==> src/rtl/emif_cal_debug_pkg.sv <==
// emif_cal_debug_pkg: shared states, transaction records and default widths for the cal_debug master
package emif_cal_debug_pkg;
  localparam int DEF_ADDR_WIDTH = 27;
  localparam int DEF_DATA_WIDTH = 32;
  localparam int DEF_BYTEEN_WIDTH = 4;
  localparam int DEF_TIMEOUT_CYCLES = 4096;
  localparam int DEF_STAT_WIDTH = 16;
  typedef enum logic [1:0] {IDLE, REQ, WAIT_RDV, RESP} state_t;
  typedef struct packed {
    logic write;
    logic [DEF_ADDR_WIDTH-1:0] addr;
    logic [DEF_DATA_WIDTH-1:0] wdata;
    logic [DEF_BYTEEN_WIDTH-1:0] byteen;
  } cmd_t;
  typedef struct packed {
    logic [DEF_DATA_WIDTH-1:0] rdata;
    logic timeout;
    logic was_write;
  } rsp_t;
endpackage

==> src/rtl/emif_cal_debug_timer.sv <==
// emif_cal_debug_timer: transaction watchdog; expired pulses on the last allowed cycle, never when TIMEOUT_CYCLES is 0
module emif_cal_debug_timer #(
  parameter int unsigned TIMEOUT_CYCLES = 4096
) (
  input  logic clk,
  input  logic rst,
  input  logic clear,
  input  logic enable,
  output logic expired
);
  localparam int unsigned CW = TIMEOUT_CYCLES < 2 ? 1 : $clog2(TIMEOUT_CYCLES);
  localparam int unsigned LIM = TIMEOUT_CYCLES == 0 ? 0 : TIMEOUT_CYCLES - 1;
  logic [CW-1:0] cnt;
  assign expired = TIMEOUT_CYCLES != 0 && enable && cnt == CW'(LIM);
  always_ff @(posedge clk)
    cnt <= (rst || clear) ? '0 : enable ? cnt + CW'(1) : cnt;
endmodule

==> src/rtl/emif_cal_debug_master.sv <==
// emif_cal_debug_master: single-outstanding Avalon-MM master bridging a command stream onto the IOSSM cal_debug port
module emif_cal_debug_master
  import emif_cal_debug_pkg::*;
#(
  parameter int ADDR_WIDTH = DEF_ADDR_WIDTH,
  parameter int DATA_WIDTH = DEF_DATA_WIDTH,
  parameter int BYTEEN_WIDTH = DEF_BYTEEN_WIDTH,
  parameter int TIMEOUT_CYCLES = DEF_TIMEOUT_CYCLES,
  parameter int STAT_WIDTH = DEF_STAT_WIDTH
) (
  input  logic                    cal_debug_clk,
  input  logic                    cal_debug_reset,
  input  logic                    cmd_valid,
  output logic                    cmd_ready,
  input  logic                    cmd_write,
  input  logic [ADDR_WIDTH-1:0]   cmd_addr,
  input  logic [DATA_WIDTH-1:0]   cmd_wdata,
  input  logic [BYTEEN_WIDTH-1:0] cmd_byteen,
  output logic                    rsp_valid,
  input  logic                    rsp_ready,
  output logic [DATA_WIDTH-1:0]   rsp_rdata,
  output logic                    rsp_timeout,
  output logic                    rsp_was_write,
  output logic                    cal_debug_read,
  output logic                    cal_debug_write,
  output logic [ADDR_WIDTH-1:0]   cal_debug_addr,
  output logic [DATA_WIDTH-1:0]   cal_debug_write_data,
  output logic [BYTEEN_WIDTH-1:0] cal_debug_byteenable,
  input  logic                    cal_debug_waitrequest,
  input  logic [DATA_WIDTH-1:0]   cal_debug_read_data,
  input  logic                    cal_debug_read_data_valid,
  input  logic                    stat_clear,
  output logic [STAT_WIDTH-1:0]   timeout_count,
  output logic                    err_spurious,
  output logic                    busy
);
  state_t state;
  logic expired, rd_ok, spurious, done;
  logic [STAT_WIDTH-1:0] tc_next;
  assign busy = state != IDLE;
  assign rd_ok = state == REQ && cal_debug_read && !cal_debug_waitrequest;
  assign spurious = cal_debug_read_data_valid && !(state == WAIT_RDV || rd_ok);
  assign done = cal_debug_write || cal_debug_read_data_valid;
  assign tc_next = timeout_count + STAT_WIDTH'(!(&timeout_count));
  emif_cal_debug_timer #(.TIMEOUT_CYCLES(TIMEOUT_CYCLES)) u_timer (
    .clk(cal_debug_clk),
    .rst(cal_debug_reset),
    .clear(state == IDLE),
    .enable(state == REQ || state == WAIT_RDV),
    .expired(expired)
  );
  always_ff @(posedge cal_debug_clk) begin
    if (cal_debug_reset) begin
      state <= IDLE;
      cmd_ready <= 1'b1;
      rsp_valid <= 1'b0;
      rsp_rdata <= '0;
      rsp_timeout <= 1'b0;
      rsp_was_write <= 1'b0;
      cal_debug_read <= 1'b0;
      cal_debug_write <= 1'b0;
      cal_debug_addr <= '0;
      cal_debug_write_data <= '0;
      cal_debug_byteenable <= '0;
      timeout_count <= '0;
      err_spurious <= 1'b0;
    end else begin
      case (state)
        IDLE: if (cmd_valid) begin
          state <= REQ;
          cmd_ready <= 1'b0;
          cal_debug_read <= !cmd_write;
          cal_debug_write <= cmd_write;
          cal_debug_addr <= cmd_addr;
          cal_debug_write_data <= cmd_wdata;
          cal_debug_byteenable <= cmd_byteen;
          rsp_was_write <= cmd_write;
        end
        REQ: if (!cal_debug_waitrequest) begin
          cal_debug_read <= 1'b0;
          cal_debug_write <= 1'b0;
          rsp_timeout <= 1'b0;
          rsp_rdata <= cal_debug_read ? cal_debug_read_data : '0;
          rsp_valid <= done;
          state <= done ? RESP : WAIT_RDV;
        end else if (expired) begin
          cal_debug_read <= 1'b0;
          cal_debug_write <= 1'b0;
          rsp_timeout <= 1'b1;
          rsp_rdata <= '0;
          rsp_valid <= 1'b1;
          state <= RESP;
          timeout_count <= tc_next;
        end
        WAIT_RDV: if (cal_debug_read_data_valid || expired) begin
          rsp_timeout <= !cal_debug_read_data_valid;
          rsp_rdata <= cal_debug_read_data_valid ? cal_debug_read_data : '0;
          rsp_valid <= 1'b1;
          state <= RESP;
          if (!cal_debug_read_data_valid) timeout_count <= tc_next;
        end
        RESP: if (rsp_ready) begin
          rsp_valid <= 1'b0;
          cmd_ready <= 1'b1;
          state <= IDLE;
        end
        default: state <= IDLE;
      endcase
      if (spurious) err_spurious <= 1'b1;
      if (stat_clear) begin
        timeout_count <= '0;
        err_spurious <= 1'b0;
      end
    end
  end
endmodule

==> config.mk <==
export PLATFORM = asap7
export DESIGN_NAME = emif_cal_debug_master
export DESIGN_NICKNAME = d
export VERILOG_FILES = /design/src/rtl/emif_cal_debug_pkg.sv /design/src/rtl/emif_cal_debug_timer.sv /design/src/rtl/emif_cal_debug_master.sv
export SDC_FILE = /design/constraint.sdc
export NUM_CORES = 1
export LEC_CHECK = 0
export ABC_AREA = 1
export BUFFER_PORTS_ARGS = -buffer_cell BUFx4_ASAP7_75t_R
export CAP_MARGIN = 25
export CORE_ASPECT_RATIO = 1.25
export CORE_MARGIN = 1.2
export CORE_UTILIZATION = 25
export CORNER = TC
export DETAILED_ROUTE_END_ITERATION = 8
export GPL_TIMING_DRIVEN = 1
export PLACE_DENSITY = 0.49
export SLEW_MARGIN = 20
export SYNTH_ARGS = -nofsm -noshare
export SYNTH_HDL_FRONTEND = slang
export SYNTH_SLANG_ARGS = --single-unit
==> constraint.sdc <==
# times in ps, capacitances in fF
create_clock -name cal_debug_clk -period 370 [get_ports cal_debug_clk]
set_input_delay 55.5 -clock cal_debug_clk [delete_from_list [all_inputs] [get_ports cal_debug_clk]]
set_output_delay 55.5 -clock cal_debug_clk [all_outputs]
set_load 2 [all_outputs]
==> results by stage, run 1 <==
Global route:
- The maximum number of pins on one net before global-route repair is 39.
- The number of global-route vias before repair came to 6477.
- The global router's overall resource usage is 6.00%.
- The total overflow left after global routing is 0.
- The first global-routing pass estimated 3550 um of wire.

CTS:
- The H-tree was split into 4 levels.
- The CTS tree is built.
- At the later pin of the worst-skew pair, clock insertion delay measures 79 ps.
- The CTS clock-pin slew for the worst setup and hold paths is 14 ps.
- The number of buffers inserted during clock tree synthesis is 17.
- The clock passes through at most 2 buffers.
- After clock tree synthesis, the flow added hold-fix buffers numbering 0.
- Clock tree synthesis found a total of 132 sinks.
- The post-cts repair resize count is 0.
- The root cell of the clock tree is BUFx8_ASAP7_75t_R.
- The buffer count from post-CTS setup fixing is 0.

Layout:
- The total area of multi-input combinational cells is 44.5 um2.
- 0 antenna diodes ended up in the layout.
- The growth of design area from synthesis to finish is 34.9%.
- The end-of-flow core utilization is 34.3%.
- The number of inserted filler cells in the final layout is 1750.
- In the final layout, flip-flops and latches occupy 38.5 um2.
- In the final layout, the share of cells above drive strength 1 is 52.8%.
- The net count reported at finish is 1074.

Route:
- The initial DRC count is 90.
- The M3 wirelength from detailed routing is 954 um.
- The final routed wirelength across all metal layers is 2290 um.
- The detailed-routed wire length on M4 is 327 um.
- For this run, design rule violations remaining after detail routing come to 0.
- After detailed routing, the number of vias per cell comes to 5.72.
- After detailed routing, the average wire length per cell comes to 2.00 um.
- Detailed routing inserted a total of 6533 vias.
- The first detailed-routing pass ran for 3 iterations.
- The M2 wire length is 909 um.
- The count of nets left with antenna violations after detail routing is 0.

Placed design:
- Detailed placement finished with a half-perimeter wire length of 1750 um.
- In this run the tool buffered the top-level ports with 221 buffer cells.
- The last weighted congestion value of the routability-driven placer is 0.526.
- Before CTS, the worst setup slack after placement is 46.4 ps.

STA:
- The number of hold-slack violations in the final timing report is 0.
- Setup repair after global routing left no endpoint under its margin.
- The final-report setup violation count is 0.
- The tightest hold path in the finished design has a slack of 6.08 ps.
- At the pin with the least slew margin, the transition time is 115 ps.
- On the final layout, the worst clock skew is 6.16 ps.
- The number of max-slew violations in the final report came to 0.
- The worst pin sits at a relative slew slack of 64.2%.
- Across all setup checks in the final design, the least slack found is 43.7 ps.
- The shortest clock period the worst path allows after layout is 326 ps.
- The share of the cycle needed by the critical path after routing is 88.2%.
- The maximum operating frequency is 3060 MHz.
- In the final timing run, aggregate negative setup slack is 0 ps.

Synth:
- The number of library cell types mapped by synthesis is 28.
- For this run, asynchronously set or reset flops after synthesis account for 0%.
- For this run, the number of Yosys warnings is 1.
- In the synthesized netlist, the cells that appear most often are INVx1_ASAP7_75t_R (144), OA21x2_ASAP7_75t_R (134), DFFHQNx1_ASAP7_75t_R (132).
- The number of synthesized register bits is 132.
- The fraction of synthesized cell area taken by the top area cell type is 41.2%.
- The sequential share of the synthesized area is 41.2%.
- In the synthesized netlist, the number of instances is 754.
- The synthesized design spends more area on one cell type than any other, namely DFFHQNx1_ASAP7_75t_R.
- By area the synthesized netlist is led by DFFHQNx1_ASAP7_75t_R (41%), OA21x2_ASAP7_75t_R (15%), AND2x2_ASAP7_75t_R (7.5%).
- Counting every net in the synthesized netlist gives 857.
- The mean cell area of the mapped netlist is 0.124 um2.
- The cell area after technology mapping is 93.4 um2.
- In the synthesized netlist the dominant register cell turns out to be DFFHQNx1_ASAP7_75t_R.
- Yosys instantiated no cell more often than INVx1_ASAP7_75t_R.

Critical path:
- The critical path class is reg2reg.
- The type of destination of the critical path is a flop.
- Measured in cells, the most critical reg-to-reg path has a length of 8.
- For the worst setup path, the data arrival time is 396 ps.
- The critical path goes through NOR2x2 > INVx2 > AND2x2 > INVx1 > NAND2x2 > BUFx6f > AND2x2 > NOR2x2.
- The slowest cell on the critical path is DFFHQNx1_ASAP7_75t_R.
- The critical-path maximum fanout is 28.
- For the worst setup path, the data required time is 440 ps.
- The stage delay of the slowest cell on the critical path is 79 ps.
- The cell class contributing the biggest share of worst-path delay is simple AND/OR/NAND/NOR gates.
- The reg-to-reg setup timing slack is 44 ps.
- The type of element launching the critical path is a flop.
- The buffering stage count on the worst path with inverters included is 3.
- The number of cells on the critical path is 8.

Worst hold path:
- The path class of the tightest hold or removal check is in2reg.
- Along the worst hold path, the cell count comes to 2.

Pwr:
- The leakage power summed over all cells is 123 nW.
- The internal portion of the total power is 1.42 mW.
- The sum of internal, switching and leakage power is 2.09 mW.
- Net switching is 32.1% of the power.
- VDD sags by at most 4.16 mV.
- The power share of the sequential group is 31.1%.
- The part of the power in combinational logic is 40.2%.
- The power density over the cells is 16600 nW/um2.
- The portion of total power attributed to the clock network is 28.7%.
- The analysis attributes to net switching a power of 0.670 mW.

Status:
- The flow ran to the end, and the final reports show no timing, DRC or antenna violations.

Floorplanning:
- The number of top-level design ports is 222.
- The core region is 367 um2.
- The initial utilization of the core area, before any placement, comes to 25.4%.
- The die covers 473 um2.
- The horizontal extent of the die is 19.7 um.
- After floorplanning, the core was divided into 79 placement rows.
- The die is 24.0 um tall.

Flow run:
- Across the run, the number of max-cap violations was 0.
[power groups by stage]
stage | logic [mW] | registers (mW) | clock network [mW]
after floorplan | 0.644 | 0.655 | 0
after global placement | 0.849 | 0.663 | 0
after detailed placement | 0.850 | 0.662 | 0
after CTS | 0.853 | 0.650 | 0.612
after global routing | 0.885 | 0.654 | 0.627
final | 0.838 | 0.649 | 0.599
[layout by cell type, fill, tap and decap left out, drive strengths merged]
cell type,Yosys,layout
AOI211,3,3
OR2,1,1
OAI21,43,43
OR3,5,5
NOR2,80,80
NAND3,3,3
OA21,134,134
NAND2,37,37
AOI21,18,18
AND2,80,80
AO221,1,1
OA211,1,1
INV,148,156
CKINVDC,0,2
AO21,12,12
DFFHQN,132,132
AND3,11,11
OR4,2,2
AND4,2,2
NOR3,3,3
BUF,38,258
[metrics by stage]
stage                     instance area, um2  instances
after detailed placement                 118       1109
after global routing                     126       1142
final                                    126       1142
after floorplan                         93.4        754
after CTS                                126       1141
after global placement                   118       1109
[cells by family (layout without fill, tap and decap cells)]
group	count (synthesis)	after routing	share of synthesized area (%)
AO/OA/AOI/OAI	212	212	24.2
buffers and inverters	186	416	11.2
AND/OR/NAND/NOR	224	224	23.4
flip-flops	132	132	41.2
[path summary, 6_finish.rpt]
path	to	from
worst min register to register	u_timer.cnt[2]$_SDFFE_PP0P_	u_timer.cnt[2]$_SDFFE_PP0P_
worst max register to register	rsp_rdata[3]$_SDFFE_PP0P_	state[1]$_SDFFE_PP0P_
worst max-delay path	rsp_rdata[3]$_SDFFE_PP0P_	state[1]$_SDFFE_PP0P_
worst min-delay path	cal_debug_addr[26]$_SDFFE_PP0P_	cmd_addr[26]
[worst reg2reg max path, stage delays in order (launching register included)]
cell                  delay, ps
DFFHQNx1_ASAP7_75t_R         79
NOR2x2_ASAP7_75t_R           26
INVx2_ASAP7_75t_R            15
AND2x2_ASAP7_75t_R           31
INVx1_ASAP7_75t_R            25
NAND2x2_ASAP7_75t_R          43
BUFx6f_ASAP7_75t_R           47
AND2x2_ASAP7_75t_R           42
NOR2x2_ASAP7_75t_R           11
[layout make-up]
class / count / share of cell area (%)
sequential: 132 / 30.5
inverter: 148 / 5.23
clock buffer: 22 / 5.03
tap: 158 / 3.66
multi-input combinational: 436 / 35.3
timing repair buffer: 236 / 19.1
clock inverter: 10 / 1.13
[sequential cells by signal, indices dropped and copies added, names as in the netlist]
register              count
cal_debug_addr           27
cal_debug_byteenable      4
cal_debug_read            1
cal_debug_write           1
cal_debug_write_data     32
cmd_ready                 1
err_spurious              1
rsp_rdata                32
rsp_timeout               1
rsp_valid                 1
rsp_was_write             1
state                     2
timeout_count            16
u_timer.cnt              12
[per-layer routing]
layer  global-route usage, %  part of all wire, %
M2                      12.3                   40
M7                         0                    0
M4                      4.88                   14
M5                      2.18                  4.1
M3                      10.5                   42
M6                         0                    0
(Power assumes the default switching activity.)
==> run 2, diff against run 1 <==
--- a/config.mk
+++ b/config.mk
@@ -10,11 +10,11 @@
 export CAP_MARGIN = 25
 export CORE_ASPECT_RATIO = 1.25
 export CORE_MARGIN = 1.2
-export CORE_UTILIZATION = 25
+export CORE_UTILIZATION = 53
 export CORNER = TC
 export DETAILED_ROUTE_END_ITERATION = 8
 export GPL_TIMING_DRIVEN = 1
-export PLACE_DENSITY = 0.49
+export PLACE_DENSITY = 0.85
 export SLEW_MARGIN = 20
 export SYNTH_ARGS = -nofsm -noshare
 export SYNTH_HDL_FRONTEND = slang
==> run 2 against run 1 <==
  * Clock skew is 0.39 ps lower
  * Design area increased by 1.7%
  * Die area shrank 48%
  * Largest power group unchanged
  * Hold slack lost 1.8 ps
  * Wire length down 8.2%
  * Cell count increased by 0.79%
  * Clock-buffer cell count decreased by 5
  * Non-clock buffer count is 59 higher
  * Largest cell class unchanged
  * Global-route usage increased by 4.3 points
==> results by stage, run 2 (synthesis gave the netlist of run 1 again) <==
STA:
- The post-route clock skew is 5.77 ps (-0.391 ps).
- Setup repair after global routing left no endpoint under its margin.
- The setup total negative slack is 0 ps (unchanged).
- The post-layout worst setup margin came to 50.2 ps (+6.53 ps).
- The number of max-slew violations in the final report is 0 (unchanged).
- The maximum operating frequency is 3130 MHz (+2.0%).
- The post-route worst hold slack came to 4.28 ps (-1.80 ps).
- The number of hold-slack violations in the final timing report is 0 (unchanged).
- The final-report setup violation count came to 0 (unchanged).
- The slew of the pin with the lowest slew margin is 119 ps (+4.08 ps).
- The share of the cycle needed by the critical path after routing is 86.4% (-1.8 points).
- The shortest clock period the worst path allows after layout is 320 ps (-6.53 ps).
- The tightest slew margin relative to the limit came to 62.9% (-1.3 points).

Critical path:
- The worst setup path startpoint is state[0]$_SDFFE_PP0P_.
- The type of destination of the critical path is a flop.
- The stage delay of the slowest cell on the critical path is 78 ps (about the same).
- The reg-to-reg setup timing slack is 50 ps (+7 ps).
- The critical path class is reg2reg.
- In this run the critical register-to-register path is captured at rsp_rdata[2]$_SDFFE_PP0P_.
- The slowest cell on the critical path is DFFHQNx1_ASAP7_75t_R.
- Traced cell by cell, the critical path runs through INVx3 > NAND2x1 > NOR2x1 > NOR2x2 > INVx2 > NAND2x2 > NAND2x2 > BUFx6f > AND2x2 > NOR2x2.
- The arrival time at the worst endpoint is 388 ps (-8 ps).
- The kind of cell with the highest combined delay along the critical path is simple AND/OR/NAND/NOR gates.
- The required time of the critical path is 439 ps (about the same).
- The length in cells of the worst reg-to-reg path is 10 (+2).
- The worst flop-to-flop path startpoint is state[0]$_SDFFE_PP0P_.
- The type of element launching the critical path is a flop.
- The critical-path maximum fanout was 52 (+86%).
- The buffering stage count on the worst path with inverters included came to 3 (unchanged).

Layout:
- The final non-filler cell area was 128 um2 (+1.7%).
- The largest registers in the layout are cal_debug_write_data: 32 flops, rsp_rdata: 32 flops, cal_debug_addr: 27 flops.
- The end-of-flow core utilization was 74.3% (+40 points).
- The ratio of cells with drive above 1 in the final layout is 55.5% (+2.7 points).
- From synthesis to final layout, the design area changed by 37.2%.
- The total area of multi-input combinational cells is 44.5 um2 (unchanged).
- The final non-filler cell total came to 1151 (+0.79%).
- The register cell area after layout was 38.5 um2 (unchanged).
- The number of inserted diodes is 0 (unchanged).
- The leading cell type in the layout, fill and taps excluded is BUFx4_ASAP7_75t_R.
- The number of inserted filler cells in the final layout is 820 (-53%).
- The net count reported at finish came to 1133 (+5.5%).
- The library cells used most frequently in the layout, excluding fill and tap cells, are BUFx4_ASAP7_75t_R (222), INVx1_ASAP7_75t_R (142), OA21x2_ASAP7_75t_R (134).

Route:
- The overall via count from detail_route came to 7020 (+7.5%).
- The final routed wirelength across all metal layers is 2100 um (-8.2%).
- The number of detailed-route iterations in the first pass is 4 (+1).
- The detailed-route DRC error count is 0 (unchanged).
- The average wire per standard cell is 1.82 um (-8.9%).
- The detailed-route vias per instance is 6.10 (+6.6%).
- The count of nets left with antenna violations after detail routing is 0 (unchanged).
- The initial DRC count is 59 (-34%).

Status:
- The flow ran to the end, and the final reports show no timing, DRC or antenna violations.

Worst hold path:
- The end of the worst hold path is cal_debug_write$_SDFFE_PP0P_.
- The source of the worst hold timing path is cmd_write.
- In this run the worst hold path is classified as in2reg.
- The number of cells traversed by the worst hold path was 3 (+1).

Pwr:
- The switching power was 0.675 mW (+0.73%).
- The share of total power consumed by net switching was 34.8% (+2.7 points).
- The internal power summed over all cells was 1.26 mW (-11%).
- The part of the power in combinational logic came to 43.6% (+3.4 points).
- The power share of the sequential group is 33.4% (+2.3 points).
- The portion of total power attributed to the clock network is 22.9% (-5.8 points).
- The maximum resistive drop on vdd came to 5.11 mV (+23%).
- The leakage power summed over all cells is 123 nW (+0.24%).
- The power density over the cells is 15100 nW/um2 (-8.6%).
- The sum of internal, switching and leakage power was 1.94 mW (-7.1%).

Global route:
- The first-pass GRT wire length is 3310 um (-6.7%).
- The global router's overall resource usage is 10.3% (+4.3 points).
- The maximum number of pins on one net before global-route repair is 66 (+69%).
- The number of global-route vias before repair came to 6851 (+5.8%).
- The total overflow reported by the global router is 0 (unchanged).

CTS:
- The clock insertion delay at the later pin of the skew report is 84 ps (+5 ps).
- TritonCTS built the clock tree.
- The buffer count from post-CTS setup fixing was 0 (unchanged).
- The tree is rooted in a BUFx4_ASAP7_75t_R.
- The number of buffers inserted during clock tree synthesis was 17 (unchanged).
- The CTS clock-pin slew for the worst setup and hold paths is 17 ps (+2 ps).
- The buffer depth of the longest clock path is 2 (unchanged).
- The clock sink count came to 132 (unchanged).
- The number of levels the H-tree was split into is 4 (unchanged).

Placed design:
- The total of buffers placed on input and output ports was 221 (unchanged).
- The placed instance count is 1055 (-4.9%).
- The placement-stage worst setup slack is 56.5 ps (+10.1 ps).
- The last weighted congestion value of the routability-driven placer is 0.577 (+9.7%).
- The standard cell area after detailed placement is 116 um2 (-1.4%).
- The estimated wirelength of the detail-placed design is 1500 um (-14%).

Floorplanning:
- The area of the core region is 172 um2 (-53%).
- The number of top-level design ports is 222 (unchanged).
- The number of core rows is 54 (-32%).
- The starting density of the core is 54.2% (+29 points).
- The horizontal extent of the die is 14.3 um (-28%).
- The die footprint is 246 um2 (-48%).
- The vertical extent of the die is 17.2 um (-28%).

Flow run:
- The reported max-cap violation count is 0 (unchanged).
run 2: cell types whose count changed in the layout (fill, tap and decap cells not counted), moves of 2 or more:
cell / before / now
BUFx2_ASAP7_75t_R: 2 / 64
BUFx16f_ASAP7_75t_R: 16 / 0
BUFx10_ASAP7_75t_R: 2 / 17
CKINVDCx6p67_ASAP7_75t_R: 0 / 7
BUFx3_ASAP7_75t_R: 10 / 5
INVx3_ASAP7_75t_R: 4 / 2
INVx5_ASAP7_75t_R: 4 / 2
INVx8_ASAP7_75t_R: 0 / 2
run 2: tightest hold or removal path: cells and delay by family:
family	cells	cell delay, ps
and+or+nand+nor	1	13
buffers and inverters	1	23
AOI/OAI and AO/OA	1	10
run 2: cell type report:
| class | instances | share of cell area [%] |
|---|---|---|
| inverters | 148 | 5.14 |
| repair buffers | 295 | 22.2 |
| clock buffers | 17 | 2.63 |
| multi-input cells | 436 | 34.7 |
| flip-flops and latches | 132 | 30.0 |
| well taps | 108 | 2.46 |
| clock inverters | 15 | 2.82 |
run 2: power groups by stage:
stage | Sequential [mW] | Clock (mW) | Combinational [mW]
6_report | 0.648 | 0.444 | 0.846
5_1_grt | 0.652 | 0.463 | 0.885
4_1_cts | 0.648 | 0.447 | 0.847
3_5_place_dp | 0.664 | 0 | 0.835
3_3_place_gp | 0.663 | 0 | 0.829
2_1_floorplan | 0.655 | 0 | 0.644
run 2: what timing repair did:
item,4_1_cts,5_1_grt
gates resized for setup,0,0
hold buffers,54,10
endpoints found under the hold margin,56,10
run 2: how the worst max path moves through the flow:
stage / cells past startpoint / endpoint / slack [ps]
2_1_floorplan: 11 / rsp_rdata[10]$_SDFFE_PP0P_ / 94
3_3_place_gp: 7 / timeout_count[12]$_SDFFE_PP0P_ / 59
3_5_place_dp: 8 / timeout_count[3]$_SDFFE_PP0P_ / 57
4_1_cts: 8 / timeout_count[3]$_SDFFE_PP0P_ / 56
5_1_grt: 10 / rsp_rdata[17]$_SDFFE_PP0P_ / 35
6_report: 10 / rsp_rdata[2]$_SDFFE_PP0P_ / 50
run 2: per-layer routing:
metal	vias to the layer above	routed length, um	track usage [%]	part of all wire, %
M1	2887	-	-	-
M2	3580	726	20.0	35
M3	434	990	19.7	47
M4	117	264	6.39	13
M5	2	116	4.45	5.5
M6	0	0	0	0
M7	-	0	0	0
==> run 3, diff against run 2 <==
--- a/config.mk
+++ b/config.mk
@@ -7,7 +7,6 @@
 export LEC_CHECK = 0
 export ABC_AREA = 1
 export BUFFER_PORTS_ARGS = -buffer_cell BUFx4_ASAP7_75t_R
-export CAP_MARGIN = 25
 export CORE_ASPECT_RATIO = 1.25
 export CORE_MARGIN = 1.2
 export CORE_UTILIZATION = 53
==> constraint.sdc (replaced) <==
# times in ps, capacitances in fF
create_clock -name cal_debug_clk -period 301 [get_ports cal_debug_clk]
set_input_delay 45.15 -clock cal_debug_clk [delete_from_list [all_inputs] [get_ports cal_debug_clk]]
set_output_delay 45.15 -clock cal_debug_clk [all_outputs]
set_load 2 [all_outputs]
==> run 3 against run 2 <==
  * Setup slack worse by 39 ps
  * Wire length is 1.4% lower
  * Clock power is 33% higher
  * Critical path type is now reg2out
  * Clock-buffer cell count increased by 2
  * Combinational power is 26% higher
  * Largest cell class unchanged
  * Critical path depth fell by 6
==> results by stage, run 3 (synthesis gave the netlist of run 1 again) <==
Layout:
- The leading cell type in the layout, fill and taps excluded is BUFx4_ASAP7_75t_R.
- Compared with the post-synthesis result, the final layout area differs by 39.4%.
- The net count reported at finish is 1156 (+2.0%).
- The final non-filler cell area is 130 um2 (+1.6%).
- The ratio of cells with drive above 1 in the final layout was 56.5% (+0.96 points).
- The number of inserted diodes is 0 (unchanged).
- In the layout the commonest cells are BUFx4_ASAP7_75t_R (222), INVx1_ASAP7_75t_R (142), OA21x2_ASAP7_75t_R (134).
- The largest registers in the layout are cal_debug_write_data: 32 flops, rsp_rdata: 32 flops, cal_debug_addr: 27 flops.
- The number of inserted filler cells in the final layout is 839 (+2.3%).

CTS:
- The CTS clock-pin slew for the worst setup and hold paths is 18 ps (about the same).
- The buffer depth of the longest clock path is 2 (unchanged).
- The number of buffers inserted during clock tree synthesis is 17 (unchanged).
- The post-cts repair resize count was 0 (unchanged).
- The clock sink count is 132 (unchanged).
- The root cell of the clock tree is BUFx4_ASAP7_75t_R.
- The CTS tree is built.
- The clock insertion delay at the later pin of the skew report is 85 ps (about the same).
- The number of levels the H-tree was split into is 4 (unchanged).

Floorplanning:
- The vertical extent of the die is 17.2 um (unchanged).
- The number of top-level design ports is 222 (unchanged).
- The die footprint is 246 um2 (unchanged).
- The area of the core region was 172 um2 (unchanged).
- The starting density of the core is 54.2% (unchanged).
- The horizontal extent of the die is 14.3 um (unchanged).
- The number of core rows is 54 (unchanged).

Pwr:
- The power density over the cells is 18900 nW/um2 (+25%).
- The leakage power summed over all cells came to 128 nW (+3.6%).
- The maximum resistive drop on vdd is 6.18 mV (+21%).

Route:
- The count of nets left with antenna violations after detail routing came to 0 (unchanged).
- The detailed-route DRC error count is 0 (unchanged).
- The detailed-routed wire length on M4 came to 260 um (-1.5%).
- The final routed wirelength across all metal layers is 2070 um (-1.4%).
- The average wire per standard cell is 1.76 um (-3.3%).
- The M2 wire length came to 723 um (-0.41%).
- The top layer reached by signal wires is M5.
- The number of detailed-route iterations in the first pass was 2 (-2).
- The detailed-route vias per instance came to 6.02 (-1.2%).
- The overall via count from detail_route came to 7073 (+0.75%).
- The initial DRC count was 131 (+120%).
- The M3 wirelength from detailed routing is 979 um (-1.1%).

STA:
- The final-report setup violation count is 0 (unchanged).
- The tightest slew margin relative to the limit was 50.9% (-12 points).
- The number of hold-slack violations in the final timing report is 0 (unchanged).
- The maximum operating frequency is 3450 MHz.
- The shortest clock period the worst path allows after layout is 290 ps.
- The share of the cycle needed by the critical path after routing is 96.3%.
- Setup repair after global routing left no endpoint under its margin.
- The post-route clock skew is 5.87 ps (+0.103 ps).
- The number of max-slew violations in the final report is 0 (unchanged).
- The setup total negative slack is 0 ps (unchanged).
- The slew of the pin with the lowest slew margin is 157 ps (+38.4 ps).

Placed design:
- The total of buffers placed on input and output ports is 221 (unchanged).
- The standard cell area after detailed placement is 118 um2 (+1.2%).
- The estimated wirelength of the detail-placed design is 1500 um (about the same).
- The last weighted congestion value of the routability-driven placer is 0.577 (about the same).

Global route:
- The first-pass GRT wire length came to 3380 um (+2.0%).
- The maximum number of pins on one net before global-route repair was 78 (+18%).
- The number of global-route vias before repair is 7018 (+2.4%).
- The total overflow reported by the global router was 0 (unchanged).
- The global router's overall resource usage came to 10.5% (+0.23 points).

Critical path:
- Among all stages on the critical path, the largest delay is contributed by DFFHQNx1_ASAP7_75t_R.
- The arrival time at the worst endpoint is 245 ps (-144 ps).
- The critical path goes through BUFx3 > AND2x2 > INVx1 > BUFx4.
- The critical-path maximum fanout came to 5 (-90%).
- The type of element launching the critical path is a flop.
- STA classifies the critical path endpoint as an output port.
- The required time of the critical path is 256 ps (-183 ps).
- The stage delay of the slowest cell on the critical path came to 62 ps (-16 ps).
- The critical path class is reg2out.

Status:
- The run finished with clean final reports.

Worst hold path:
- The min-delay analysis places its worst path in the category in2reg.

Flow run:
- The reported max-cap violation count is 0 (unchanged).
## run 3: cell count changes in the layout (fill, tap and decap cells not counted), sizes merged
cell,before,now
BUF,312,337
CKINVDC,8,6
## run 3: timing repair
action | 4_1_cts | 5_1_grt
hold buffers | 70 | 0
hold endpoints to repair | 68 | 0
setup buffers | 1 | 1
endpoints found under the setup margin | 1 | 1
## run 3: layout make-up
| cell class | instances | area [um2] | area share [%] |
|---|---|---|---|
| clock buffers | 19 | 4.24 | 3.26 |
| clock inverters | 13 | 2.78 | 2.14 |
| inverters | 148 | 6.59 | 5.06 |
| multi-input cells | 436 | 44.5 | 34.2 |
| flip-flops and latches | 132 | 38.5 | 29.6 |
| well taps | 108 | 3.15 | 2.42 |
| repair buffers | 318 | 30.5 | 23.4 |
## run 3: worst max-delay path, delay by kind of cell, from the launching register on
kind          cells  cell delay [ps]
simple gates      1               27
buf+inv           3               71
flops             1               62
## run 3: routing by layer
| metal | vias up | GRT usage, % |
|---|---|---|
| M6 | 0 | 0 |
| M5 | 0 | 4.05 |
| M1 | 2933 | - |
| M2 | 3577 | 20.9 |
| M4 | 109 | 6.12 |
| M3 | 454 | 20.5 |
| M7 | - | 0 |
## run 3: metrics by stage
| step | setup WS [ps] | power, mW | hold WS (ps) | utilization, % | std cells |
|---|---|---|---|---|---|
| floorplan | 25.2 | 1.60 | 51.4 | - | 754 |
| global placement | 20.6 | 1.86 | 52.8 | 68.4 | 1070 |
| detailed placement | 16.5 | 1.86 | 53.4 | 68.4 | 1070 |
| CTS | 4.73 | 2.46 | 5.15 | 75.5 | 1173 |
| global route | 0.413 | 2.54 | 2.23 | 75.5 | 1174 |
| finish | 11.0 | 2.46 | 7.24 | 75.5 | 1174 |
## run 3: power by group
group	switching, mW	total (mW)	internal [mW]
clock network	0.262	0.592	0.330
registers	0.0490	0.791	0.742
logic	0.510	1.07	0.562
total	0.821	2.46	1.63
## run 3: worst paths after layout
check                                   start                                    to  slack [ps]  cells after the start
setup / recovery        state[0]$_SDFFE_PP0P_                                  busy          11                      4
hold / removal                  cmd_byteen[1]  cal_debug_byteenable[1]$_SDFFE_PP0P_           7                      3
setup reg to reg  u_timer.cnt[5]$_SDFFE_PP0P_             rsp_rdata[9]$_SDFFE_PP0P_          12                      8
hold reg to reg   u_timer.cnt[2]$_SDFFE_PP0P_           u_timer.cnt[2]$_SDFFE_PP0P_          53                      1
